## src/rtl/memory_32_5_ram.sv

```systemverilog
// Simple dual-port 32x32 RAM, one write and one registered read port.
// Optional write-first bypass: define MEMORY_32_5_RAM_BYPASS_EN.
module memory_32_5_ram #(
  parameter int WIDTH  = 32,
  parameter int ADDR_W = 5
) (
  input  logic              clk,
  input  logic              reset,
  input  logic [ADDR_W-1:0] m_rd_address,
  input  logic              m_rd_vld,
  input  logic [ADDR_W-1:0] m_wr_address,
  input  logic              m_wr_vld,
  input  logic [WIDTH-1:0]  m_wr_data,
  output logic [WIDTH-1:0]  m_rd_data
);

  localparam int DEPTH = 2 ** ADDR_W;

  // Name is fixed: wrappers preload it hierarchically.
  logic [WIDTH-1:0] memory_32_5_memory [DEPTH];

  logic [WIDTH-1:0] rd_data_q;
  logic [WIDTH-1:0] rd_data_d;

  // Next read data: hold, read-first lookup, or bypassed write data.
  always_comb begin
    rd_data_d = rd_data_q;
    if (m_rd_vld) begin
      rd_data_d = memory_32_5_memory[m_rd_address];
`ifdef MEMORY_32_5_RAM_BYPASS_EN
      if (m_wr_vld && (m_wr_address == m_rd_address)) begin
        rd_data_d = m_wr_data;
      end
`endif
    end
  end

  // Write port; storage is never cleared and writes land during reset.
  always_ff @(posedge clk) begin
    if (m_wr_vld) begin
      memory_32_5_memory[m_wr_address] <= m_wr_data;
    end
  end

  // Read register; reset wins over a concurrent read.
  always_ff @(posedge clk) begin
    if (reset) begin
      rd_data_q <= '0;
    end else begin
      rd_data_q <= rd_data_d;
    end
  end

  assign m_rd_data = rd_data_q;

endmodule

```

## config.mk

```make
export PLATFORM = ihp-sg13g2
export DESIGN_NAME = memory_32_5_ram
export DESIGN_NICKNAME = d
export VERILOG_FILES = /design/src/rtl/memory_32_5_ram.sv
export SDC_FILE = /design/constraint.sdc
export NUM_CORES = 1
export LEC_CHECK = 0
export ABC_AREA = 1
export BUFFER_PORTS_ARGS = -buffer_cell sg13g2_buf_2
export CORE_UTILIZATION = 50
export DETAILED_ROUTE_END_ITERATION = 12
export HOLD_SLACK_MARGIN = 0.02
export PLACE_DENSITY = 0.68
export SLEW_MARGIN = 10
export SYNTH_ARGS = -nofsm -noshare
export SYNTH_HDL_FRONTEND = slang
export SYNTH_SLANG_ARGS = --single-unit
```

## constraint.sdc

```tcl
create_clock -name clk -period 1.2 [get_ports clk]
set_clock_uncertainty 0.05 [all_clocks]
set_input_delay 0.24 -clock clk [delete_from_list [all_inputs] [get_ports clk]]
set_output_delay 0.24 -clock clk [all_outputs]
set_load 0.05 [all_outputs]
```

---- After elaboration in Yosys (flattened, before gate mapping) ----
Memories as Yosys holds them, arrays and structs flattened. A register that Yosys moved wholly into a read port is not among the register bits.
Cells that the tools add are included.
cells by class
  muxes and demuxes ....................... 2
operator list
  kind              count
  1-bit 2-to-1 mux  2
storage, ports and cells
  bits in writable memories ............... 1024
  bits in registers ....................... 0
  input port bits ......................... 46
  memories ................................ 1
memory list
  memory              depth  bits a word  read ports  clocked after Yosys merged registers in  write ports  RTL line  text
  memory_32_5_memory  32     32           1           1                                        1            20        logic [WIDTH-1:0] memory_32_5_memory [DEPTH];

---- Logic depth before layout (Yosys ltp) ----
Gate-level depths: netlist of run 1.
  word-level depth ........................ 2
  mapped depth ............................ 13
  gate-level depth less buffers ........... 11

---- Least setup slack after synthesis of run 1 ----
No wires, ideal clock.
  path type ............................... input-to-reg
  from .................................... in m_rd_address[2]
  to ...................................... reg rd_data_q[30], in the netlist m_rd_data[30] (read register of memory_32_5_memory)
  arrival ................................. 1001 ps
  setup time .............................. 122 ps
  path slack .............................. 28 ps
  data required time ...................... 1028 ps
  stages on the path ...................... 12
  path through ............................ buf_16 inv_16 buf_16 buf_16 buf_16 buf_16 o21ai_1 nand3_1 nand3_1 a21oi_2 nor2_2 nor2_2
RTL lines
  what         RTL line  text
  from (decl)  9         input logic [ADDR_W-1:0] m_rd_address,
  to (decl)    22        logic [WIDTH-1:0] rd_data_q;

==> flow_results.org, run 1 <==
** Setup path
- STA classifies the critical path startpoint as a primary input.
- The worst setup path is captured at a flop.
- Endpoint arrival time on the critical path :: 1.44 ns
- Largest stage delay on the critical path :: 0.13 ns
- Sum of buffers and inverters on the critical path :: 7
- Crit path max fanout :: 8
- Required time of the worst setup path :: 1.44 ns
- Among the stages of the critical path, the cell type that occurs most often is sg13g2_nand2_1.
- The signal on the critical path passes through buf_4 -> buf_16 -> inv_16 -> buf_16 -> buf_8 -> buf_4 -> buf_2 -> nand2_1 -> nand2_1 -> nand2_1 -> nand3_1 -> nand3_1 -> nand3_1 -> nand2_1 -> a21oi_2.
- Cell with the largest stage delay on the worst path :: sg13g2_nand3_1
- The worst setup path is of the primary input to flop kind.
- Top Family by Delay on Critical Path :: buffers and inverters

** Layout
- Area Overhead vs Synth :: 25.1%
- After filler insertion, the fill cell instance count of the layout stands at 9,614.
- Number of nets at the end of the flow :: 8,037
- The number of antenna diodes in the final layout is 0.
- End-of-flow core utilization :: 0.631
- In the final layout, the share of cells above drive strength 1 is 0.135.
- Post-route standard cell area excluding fillers :: 122,000 sq um

** Pwr
- Power density of the placed cells :: 836 nW/um^2
- Flop pwr share :: 0.571
- Total net switching power :: 19,000 uW
- Clock power share :: 0.329
- Internal power :: 83,200 uW
- Peak supply drop :: 0.0381 V
- Of the total power, the share spent switching nets is 0.186.
- Portion of total power attributed to combinational logic :: 0.100
- For this design the static power due to leakage is 5.39 uW.

** Timing
- Max-fanout violation count :: 1
- Highest clock rate :: 0.834 GHz
- Dividing the final minimum period by the clock period gives 1.00.
- The total count of max-transition violations in the final report came to 0.
- Actual transition at the worst max-transition pin :: 0.354 ns
- Final number of setup-violating endpoints :: 0
- Worst hold slack :: 0.120 ns
- The number of endpoints with negative hold slack in the final report is 0.
- Setup slack closes at 0.000493 ns.
- Shortest period the worst path allows :: 1.20 ns
- Setup repair after global routing missed its margin :: true
- Normalized max-slew margin :: 0.859

** Run
- Max-cap violations in this run came to 0.

** Global route
- Grt peak-use layer :: Metal2
- Global routing finished with a remaining overflow of 0.
- Metal4 layer usage reported by global route :: 0.00326
- Combined global-route utilization of all metal layers :: 0.127
- Wire length of the first global-routing pass :: 339 mm
- Global Route Metal3 Usage :: 0.207
- The number of global-route vias before repair was 45,200.
- Initial antenna violation count :: 4
- In the global route stage, Metal2 resource usage came out at 0.307.
- Maximum number of pins on one net before global-route repair :: 17

** Clocking
- Buffer levels on the longest clock path :: 4
- Clock tree from TritonCTS :: done
- Worst-skew pair later-pin latency :: 0.42 ns
- The clock tree synthesis step divided the H-tree into 5 levels.
- The number of clock buffers added by TritonCTS is 181.
- The clock drives 1,056 sinks.
- In this run the clock root is driven by a sg13g2_buf_16.
- After clock tree synthesis, the clock-pin slew on the worst setup and hold paths is 0.02 ns.

** Hold path
- Type of the tightest min-delay check :: primary input to flop

** Run status
- The checks that failed: fanout limit.
- The flow ran to the end, but the final reports show violations.

** Yosys
- The largest total area in the synthesized netlist belongs to sg13g2_dfrbpq_1.
- Post-synthesis sequential area ratio :: 0.530
- The synthesized design contains 1,056 register bits.
- Of the post-synthesis cell area, the dominant cell type holds 0.530.
- Summing every instance area after synthesis gives 97,700 sq um.
- Gate Count Post-Synth :: 6,134
- Distinct cell type count of the synthesized netlist :: 24
- For this run, the number of Yosys warnings is 1.
- Average cell area after synthesis :: 15.9 sq um
- Ranked by total cell area, the synthesized netlist is headed by sg13g2_dfrbpq_1 (53%), sg13g2_nand2_1 (14%), sg13g2_o21ai_1 (10%), sg13g2_nand3_1 (6.0%), sg13g2_buf_4 (3.9%).

** Drt
- The routed design has 229 mm of wire.
- After detailed routing, the average wire length per cell comes to 28.7 microns.
- Residual DRC :: 0
- The routed design uses 102 mm of Metal3 wire.
- In the routed layout, each cell is associated on average with a via count of 5.79.
- Metal4 wire len :: 9.70 mm
- Residual antenna-violating net count after detailed routing :: 0
- Wire length on Metal2 :: 117 mm
- Total number of vias :: 46,200
- 1st-iter DRT viols :: 2,807
- The first detailed-routing pass ran for 5 iterations.

** Die
- 78 I/O pins were placed.
- Width of the chip :: 477 microns
- Core outline area :: 194,000 sq um
- The floorplan step defined a die boundary enclosing 228,000 sq um.
- Starting density of the core :: 0.504
- Tap cells :: 0
- Num rows :: 116
- Height of the die :: 477 microns

** Placement
- Buffers placed on the I/O ports in this run total 77.
- Detailed placement ended at an HPWL of 175 mm.
- Pre-CTS worst setup slack :: -0.749 ns
- Weighted congestion at the end of routability-driven global placement :: 0.461
- Area after DPL :: 113,000 sq um
==> flip-flops by register name, indices dropped and copies added, names as in the netlist <==
register            count
m_rd_data              32
memory_32_5_memory   1024
==> what timing repair did <==
action | CTS | global route
setup buffers | 0 | 1
resized for setup | 61 | 21
pin swaps | 0 | 0
hold endpoints to repair | 8 | 0
setup endpoints to repair | 38 | 21
hold buffers | 5 | 0
==> worst paths after layout <==
kind / from / to / slack, ns / cells past startpoint
worst min-delay path: m_wr_data[12] / memory_32_5_memory[12][12]$_DFFE_PP_ / 0.12 / 3
worst min register to register: memory_32_5_memory[11][1]$_DFFE_PP_ / memory_32_5_memory[11][1]$_DFFE_PP_ / 0.23 / 2
worst max register to register: memory_32_5_memory[1][2]$_DFFE_PP_ / m_rd_data[2]$_SDFFE_PP0P_ / 0.15 / 9
worst max-delay path: m_rd_address[2] / m_rd_data[10]$_SDFFE_PP0P_ / 0.0005 / 15
==> worst min-delay path, cell delays in order <==
cell,delay (ns)
sg13g2_buf_2,0.06
sg13g2_inv_1,0.15
sg13g2_o21ai_1,0.10
==> synth_stat cells <==
library cell     instances
sg13g2_nor3_1            4
sg13g2_a21oi_2           8
sg13g2_nand2b_1        253
sg13g2_nor2b_2           1
sg13g2_buf_8           128
sg13g2_buf_16           24
sg13g2_buf_4           264
sg13g2_buf_2            35
sg13g2_inv_16            1
sg13g2_dfrbpq_1       1056
sg13g2_inv_8             1
sg13g2_inv_2             4
sg13g2_o21ai_1        1112
sg13g2_nor3_2            8
sg13g2_nand2_1        1831
sg13g2_nor2_1           97
sg13g2_nor2_2           13
sg13g2_nor2b_1          39
sg13g2_a21oi_1         145
sg13g2_tiehi             1
sg13g2_inv_1           280
sg13g2_nand3b_1         71
sg13g2_buf_1           107
sg13g2_nand3_1         651
==> metal layers <==
metal,up-vias,part of all wire
Metal5,-,0.0010
Metal4,24,0.042
Metal3,1308,0.45
Metal2,21400,0.51
Metal1,23500,-
==> power by group through the flow <==
stage	clock (uW)	combinational, uW	sequential, uW
2_1_floorplan	0	7220	57900
3_3_place_gp	0	9530	58500
3_5_place_dp	0	9890	58600
4_1_cts	33600	10100	58300
5_1_grt	34900	11400	58700
6_report	33600	10200	58300
==> layout by cell type, fill, tap and decap left out, drive strengths merged <==
master / count
nand2b: 253
nor3: 12
nand2: 1831
tiehi: 1056
nor2b: 40
o21ai: 1112
dlygate4sd3: 5
nor2: 110
dfrbpq: 1056
buf: 1357
a21oi: 153
nand3b: 71
nand3: 651
inv: 286
==> cell type report <==
cell class              count  area [sq um]  area share
flip-flops and latches   1056         51800       0.424
multi-input cells        4233         35300       0.289
repair buffers           1177         17500       0.143
clock buffers             185          8390      0.0687
tie cells                1056          7660      0.0627
inverters                 286          1610      0.0131
==> metrics by stage <==
step,power (uW),cells,TNS (ns)
floorplan,65100,7189,0
CTS,102000,7992,-0.0159
global route,105000,7993,-0.0131
finish,102000,7993,0
detailed placement,68500,7803,-170.87
global placement,68000,7791,-134.44
==> cell families (layout without fill, tap and decap cells) <==
family | Yosys count | in the layout | share of synthesized area
buffers and inverters | 844 | 1648 | 0.109
other | 1 | 1056 | 0.0000743
AOI/OAI and AO/OA | 1265 | 1265 | 0.118
and+or+nand+nor | 2968 | 2968 | 0.243
DFF | 1056 | 1056 | 0.530
No activity file was read; power rests on OpenSTA's default activity.
==> run 2, diff against run 1 <==
--- a/config.mk
+++ b/config.mk
@@ -8,6 +8,7 @@
 export ABC_AREA = 1
 export BUFFER_PORTS_ARGS = -buffer_cell sg13g2_buf_2
 export CORE_UTILIZATION = 50
+export CTS_BUF_LIST = sg13g2_buf_4
 export DETAILED_ROUTE_END_ITERATION = 12
 export HOLD_SLACK_MARGIN = 0.02
 export PLACE_DENSITY = 0.68
==> flow_results.org, run 2 (synthesis gave the netlist of run 1 again) <==
** Die
- During tapcell insertion the tool placed 0 well taps.
- The core region is 194,000 sq um.
- The die covers 228,000 sq um.
- Starting density of the core :: 0.504
- The floorplan has 116 rows.
- # IOs :: 78
- Measured along the x axis, the die boundary spans 477 microns.
- Height of the die :: 477 microns

** Setup path
- Data on the critical path arrives at its endpoint at 1.08 ns.
- The worst setup path is launched from a flop.
- Largest stage delay on the critical path :: 0.29 ns
- Data on the critical path is required at its endpoint by 0.91 ns.
- The number of buffers and inverters on the critical path is 1.
- Series of cell instances along the critical path :: buf_8
- Of all nets on the critical path, the largest fanout is 2.
- Crit path kind :: flop to primary output
- Type of element capturing the critical path :: primary output
- Cell with the largest stage delay on the worst path :: sg13g2_dfrbpq_2
- Register-to-Register Setup Slack :: 0.14 ns
- Top Family by Delay on Critical Path :: flip-flops

** Clocking
- The clock net in this run drives a total of 1,056 sinks.
- Clock tree synthesis selected as its root buffer the cell sg13g2_buf_4.
- Buffers inserted during clock tree synthesis total 240.
- Worst-skew pair later-pin latency :: 0.67 ns
- Clock-pin slew was measured on the worst setup and hold paths at 0.05 ns.
- Buffer levels on the longest clock path :: 4
- The H-tree was split into 5 levels.
- TritonCTS built the clock tree.

** Drt
- DRT Pass-1 Iters :: 5
- The detail route stage leaves a number of antenna-violating nets equal to 0.
- Residual DRC :: 0
- The first routing iteration left 2,730 violations.
- Average detailed-routed wire length per instance :: 27.6 microns
- For this block, the via count after detailed routing is 46,600.
- Total Routed Length :: 228 mm
- Via density per instance :: 5.66

** Layout
- Post-route standard cell area excluding fillers :: 119,000 sq um
- Once layout is complete, the utilization of the core stands at 0.614.
- # fillers :: 10,100
- The library cell used most frequently in the layout, excluding fill and tap cells, is sg13g2_nand2_1.
- The final layout contains 8,159 nets.
- Max FFs per register :: 1,024
- Excluding fillers, the count of instances in the completed layout stands at 8,235.
- Of the cells placed in the final design, the portion with a size suffix greater than 1 is 0.143.
- Ranked by flip-flop count, first place goes to memory_32_5_memory.
- Area Overhead vs Synth :: 21.7%
- Commonest non-fill, non-tap cells in the layout :: sg13g2_nand2_1 (1,831), sg13g2_o21ai_1 (1,112), sg13g2_tiehi (1,056)

** Global route
- Global routing finished with a remaining overflow of 0.
- Wire length of the first global-routing pass :: 338 mm
- Grt peak-use layer :: Metal2
- Vias in the first global route :: 45,700
- The number of antenna violations at the first check in global routing came to 7.
- In the global route stage, Metal4 resource usage came out at 0.00248.
- Global Route Metal3 Usage :: 0.207
- Metal2 layer usage reported by global route :: 0.305
- Maximum number of pins on one net before global-route repair :: 17
- Combined global-route utilization of all metal layers :: 0.127

** Placement
- Area after DPL :: 113,000 sq um
- Placed Cells :: 7,803
- Port buffering added 77 buffers.
- The wire-length estimate of the detail-placed layout is 175 mm.
- Weighted congestion at the end of routability-driven global placement :: 0.461

** Pwr
- Power density of the placed cells :: 718 nW/um^2
- Leak :: 5.41 uW
- Peak supply drop :: 0.0257 V

** Timing
- The max-fanout violation count came to 1.
- Setup slack after layout :: -0.169 ns
- At the pin with the least slew margin, the transition time is 0.357 ns.
- The routed design could run at a clock period as short as 1.37 ns.
- Headroom to the max-slew limit came out at 0.858.
- Of the available clock period, the critical path in the final layout requires 1.14.
- For this run, the top clock speed supported by timing is 0.730 GHz.
- Number of failing hold endpoints at the final stage :: 0
- Setup repair after global routing missed its margin :: true
- Setup violations remaining at the end of the flow were counted as 44.
- Total count of max-transition violations in the final report :: 0

** Run status
- Failing checks :: fanout limit, setup timing
- Run status :: complete, but fails checks

** Hold path
- The worst hold path belongs to the class primary input to flop.

** Run
- Number of max-cap violations :: 0
## run 2: changes by cell type in the layout (fill, tap and decap cells not counted), moves of 15 or more
cell                  before   now
sg13g2_buf_4             213   440
sg13g2_buf_1             333   370
sg13g2_dlygate4sd3_1       5    40
sg13g2_dfrbpq_1         1041  1024
sg13g2_inv_1             280   361
sg13g2_inv_2               4    39
sg13g2_dfrbpq_2           15    32
sg13g2_buf_16            237    50
sg13g2_buf_8             297   312
## run 2: per-layer routing
layer / share of wire / wire (microns)
Metal5: 0.0012 / 277
Metal4: 0.043 / 9720
Metal3: 0.45 / 102000
Metal2: 0.51 / 116000
## run 2: worst min-delay path, delay by kind of cell
kind,cells,cell delay [ns]
buffers and inverters,3,0.34
and+or+nand+nor,2,0.15
AOI/OAI and AO/OA,1,0.05
## run 2: timing repair
item                       4_1_cts  5_1_grt
setup buffers                   22        6
hold endpoints to repair       510        1
gates resized for setup         97        0
setup endpoints to repair       34       32
cloned                           0        0
hold buffers                    39        1
## run 2: final timing paths
kind | start | end | cells after the start
hold reg to reg | memory_32_5_memory[11][1]$_DFFE_PP_ | memory_32_5_memory[11][1]$_DFFE_PP_ | 2
setup reg to reg | memory_32_5_memory[1][2]$_DFFE_PP_ | m_rd_data[2]$_SDFFE_PP0P_ | 9
hold / removal | m_wr_address[0] | memory_32_5_memory[28][16]$_DFFE_PP_ | 6
setup / recovery | m_rd_data[6]$_SDFFE_PP0P_ | m_rd_data[6] | 1
## run 2: cell type report
cell class	count	area, sq um	share of cell area
multi-input cells	4233	35300	0.297
inverters	286	1610	0.0135
flip-flops and latches	1056	51800	0.436
repair buffers	1240	18300	0.154
clock buffers	241	3500	0.0294
tie cells	1056	7660	0.0645
clock inverters	121	749	0.00630
diodes	2	10.9	0.0000916
## run 2: through the flow
| step | setup WS [ns] | setup TNS (ns) | hold WS (ns) | power [uW] |
|---|---|---|---|---|
| floorplan | 0.0277 | 0 | 0.215 | 65100 |
| global placement | -0.394 | -134.44 | 0.224 | 68000 |
| detailed placement | -0.749 | -170.87 | 0.228 | 68500 |
| CTS | -0.245 | -5.07 | 0.0469 | 85100 |
| global route | -0.303 | -7.29 | 0.0429 | 88400 |
| finish | -0.169 | -2.48 | 0.107 | 85400 |
## run 2: report_power, final
part	internal (uW)	total [uW]	switching (uW)
sequential	55800	58100	2250
clock	7770	17000	9250
combinational	4770	10300	5540
total	68400	85400	17000
==> run 3, diff against run 2 <==
--- a/config.mk
+++ b/config.mk
@@ -7,11 +7,10 @@
 export LEC_CHECK = 0
 export ABC_AREA = 1
 export BUFFER_PORTS_ARGS = -buffer_cell sg13g2_buf_2
-export CORE_UTILIZATION = 50
+export CORE_UTILIZATION = 42
 export CTS_BUF_LIST = sg13g2_buf_4
 export DETAILED_ROUTE_END_ITERATION = 12
 export HOLD_SLACK_MARGIN = 0.02
-export PLACE_DENSITY = 0.68
 export SLEW_MARGIN = 10
 export SYNTH_ARGS = -nofsm -noshare
 export SYNTH_HDL_FRONTEND = slang
==> flow_results.org, run 3 (synthesis gave the netlist of run 1 again) <==
** Run status
- The flow ran to the end, but the final reports show violations.
- The checks that failed: fanout limit, setup timing.

** Setup path
- Required time of the worst setup path :: 0.91 ns
- On the critical path the largest part of the delay comes from flip-flops.
- Kind of start point of the critical path :: flop
- Type of element capturing the critical path :: primary output
- Of all nets on the critical path, the largest fanout is 2.
- Cell with the largest stage delay on the worst path :: sg13g2_dfrbpq_2
- STA puts the critical path data arrival time at 1.08 ns.
- Series of cell instances along the critical path :: buf_8
- The number of buffers and inverters on the critical path is 1.
- The setup path with the least slack is of type flop to primary output.
- Largest stage delay on the critical path :: 0.28 ns

** Layout
- Area occupied by multi-input gates :: 35,300 sq um
- The library cells used most frequently in the layout, excluding fill and tap cells, are sg13g2_nand2_1 (1,827), sg13g2_o21ai_1 (1,112), sg13g2_tiehi (1,056).
- After the last flow step, the layout net total stands at 8,179.
- # fillers :: 13,300
- Leading cell type in the layout, fill and taps excluded :: sg13g2_nand2_1
- The register with the most flip-flops in the layout has 1,024 of them.
- More flip-flops sit in one register than any other, and that register is memory_32_5_memory.
- Measured on the finished design, the core utilization comes to 0.514.
- Of the cells placed in the final design, the portion with a size suffix greater than 1 is 0.141.
- Compared with the post-synthesis result, the final layout area differs by 21.7%.
- Reg area :: 51,800 sq um

** Clocking
- CTS sink cnt :: 1,056
- The clock tree synthesis step divided the H-tree into 5 levels.
- Buffer levels on the longest clock path :: 4
- Clock root buffer master :: sg13g2_buf_4
- At the later pin of the worst-skew pair, clock insertion delay measures 0.69 ns.
- TritonCTS created 233 clock buffers.
- Clock tree from TritonCTS :: done
- After clock tree synthesis, the clock-pin slew on the worst setup and hold paths is 0.05 ns.

** Timing
- The worst pin sits at a relative slew slack of 0.838.
- Actual transition at the worst max-transition pin :: 0.407 ns
- Highest clock rate :: 0.730 GHz
- Number of failing hold endpoints at the final stage :: 0
- The max-fanout violation count is 1.
- The total count of max-transition violations in the final report came to 0.
- The smallest clock period supported by the final layout is computed as 1.37 ns.
- Setup slack after layout :: -0.171 ns
- Dividing the final minimum period by the clock period gives 1.14.
- Setup repair after global routing could not meet its margin everywhere.
- Setup violations remaining at the end of the flow were counted as 33.

** Pwr
- Flop pwr share :: 0.680
- Of the total power, the clock network draws 0.199.
- Final Total Pwr :: 85,300 uW
- Switching share of total power :: 0.199
- Power spread over the standard cell area amounts to 718 nW/um^2.
- Of the total power, combinational logic draws 0.121.
- Internal power :: 68,300 uW
- Total net switching power :: 17,000 uW
- VDD sags by at most 0.0247 V.
- Leak :: 7.70 uW

** Global route
- Metal2 layer usage reported by global route :: 0.258
- The first global-routing pass estimated 343 mm of wire.
- Combined global-route utilization of all metal layers :: 0.110
- In the global route stage, Metal3 resource usage came out at 0.186.
- For this run, global-route usage on Metal4 was measured as 0.00186.
- Global routing finished with a remaining overflow of 0.
- Maximum number of pins on one net before global-route repair :: 17
- Grt peak-use layer :: Metal2
- The number of antenna violations at the first check in global routing came to 7.
- Vias in the first global route :: 46,100

** Placement
- The wire-length estimate of the detail-placed layout is 178 mm.
- Routability-driven placement finished with a final weighted congestion of 0.481.
- In this run the tool buffered the top-level ports with 77 buffer cells.

** Drt
- Total Routed Length :: 232 mm
- After detailed routing, the average wire length per cell comes to 28.1 microns.
- Before antenna repair, the detailed router went through 5 iterations.
- 1st-iter DRT viols :: 2,596
- Via density per instance :: 5.65
- Total number of vias :: 46,600
- In this run the remaining antenna-violating nets after routing total 0.
- Residual DRC :: 0

** Die
- Width of the chip :: 517 microns
- The core region is 231,000 sq um.
- Die area :: 268,000 sq um
- Starting density of the core :: 0.422
- Num rows :: 127
- Across the placement rows, the number of tap cells is 0.
- During I/O placement, the number of pins put on the boundary was 78.
- The die is 517 microns tall.

** Hold path
- The min-delay analysis places its worst path in the category primary input to flop.

** Run
- The tool flagged a number of max-cap violations equal to 0.
-- run 3: cell types whose count changed in the layout (fill, tap and decap cells not counted), sizes merged --
cell / change
dlygate4sd3: +1
buf: +26
antennanp: -1
inv: -6
-- run 3: cell type report --
type	instances	share of cell area
inverters	286	0.0135
tie cells	1056	0.0645
clock buffers	241	0.0294
repair buffers	1267	0.154
clock inverters	115	0.00598
flip-flops and latches	1056	0.436
multi-input cells	4233	0.297
diodes	1	0.0000458
-- run 3: power groups by stage --
| stage | registers [uW] | clock network [uW] | logic, uW |
|---|---|---|---|
| 4_1_cts | 58000 | 16900 | 10200 |
| 6_report | 58000 | 17000 | 10300 |
| 3_5_place_dp | 58600 | 0 | 9870 |
| 5_1_grt | 58400 | 18500 | 11500 |
| 3_3_place_gp | 58400 | 0 | 9550 |
| 2_1_floorplan | 57900 | 0 | 7220 |
-- run 3: per-layer routing --
layer	wire [microns]	vias to the layer above
Metal5	51	-
Metal4	9230	4
Metal3	107000	1200
Metal2	116000	21500
Metal1	-	23900
-- run 3: path summary, 6_finish.rpt --
path	cells after the start	slack [ns]	endpoint	start
max	1	-0.17	m_rd_data[3]	m_rd_data[3]$_SDFFE_PP0P_
min	7	0.11	memory_32_5_memory[18][19]$_DFFE_PP_	m_wr_address[1]
max reg2reg	8	0.11	m_rd_data[13]$_SDFFE_PP0P_	memory_32_5_memory[15][13]$_DFFE_PP_
min reg2reg	2	0.24	memory_32_5_memory[21][0]$_DFFE_PP_	memory_32_5_memory[21][0]$_DFFE_PP_
-- run 3: per-stage QoR --
step	std cells	cell area, sq um	TNS (ns)	hold slack [ns]	worst slack (ns)
floorplan	7189	105000	0	0.215	0.0277
CTS	8252	119000	-6.15	0.0280	-0.282
detailed placement	7835	113000	-250.78	0.227	-0.812
finish	8255	119000	-2.99	0.114	-0.171
global placement	7828	113000	-220.34	0.223	-0.507
global route	8255	119000	-8.55	0.0300	-0.339
-- run 3: what timing repair did --
action                                 4_1_cts  5_1_grt
hold buffers                                40        1
endpoints found under the hold margin      768        2
gates cloned                                 0        0
resized for setup                           97        4
setup endpoints to repair                   41       63
setup buffers                               21        1
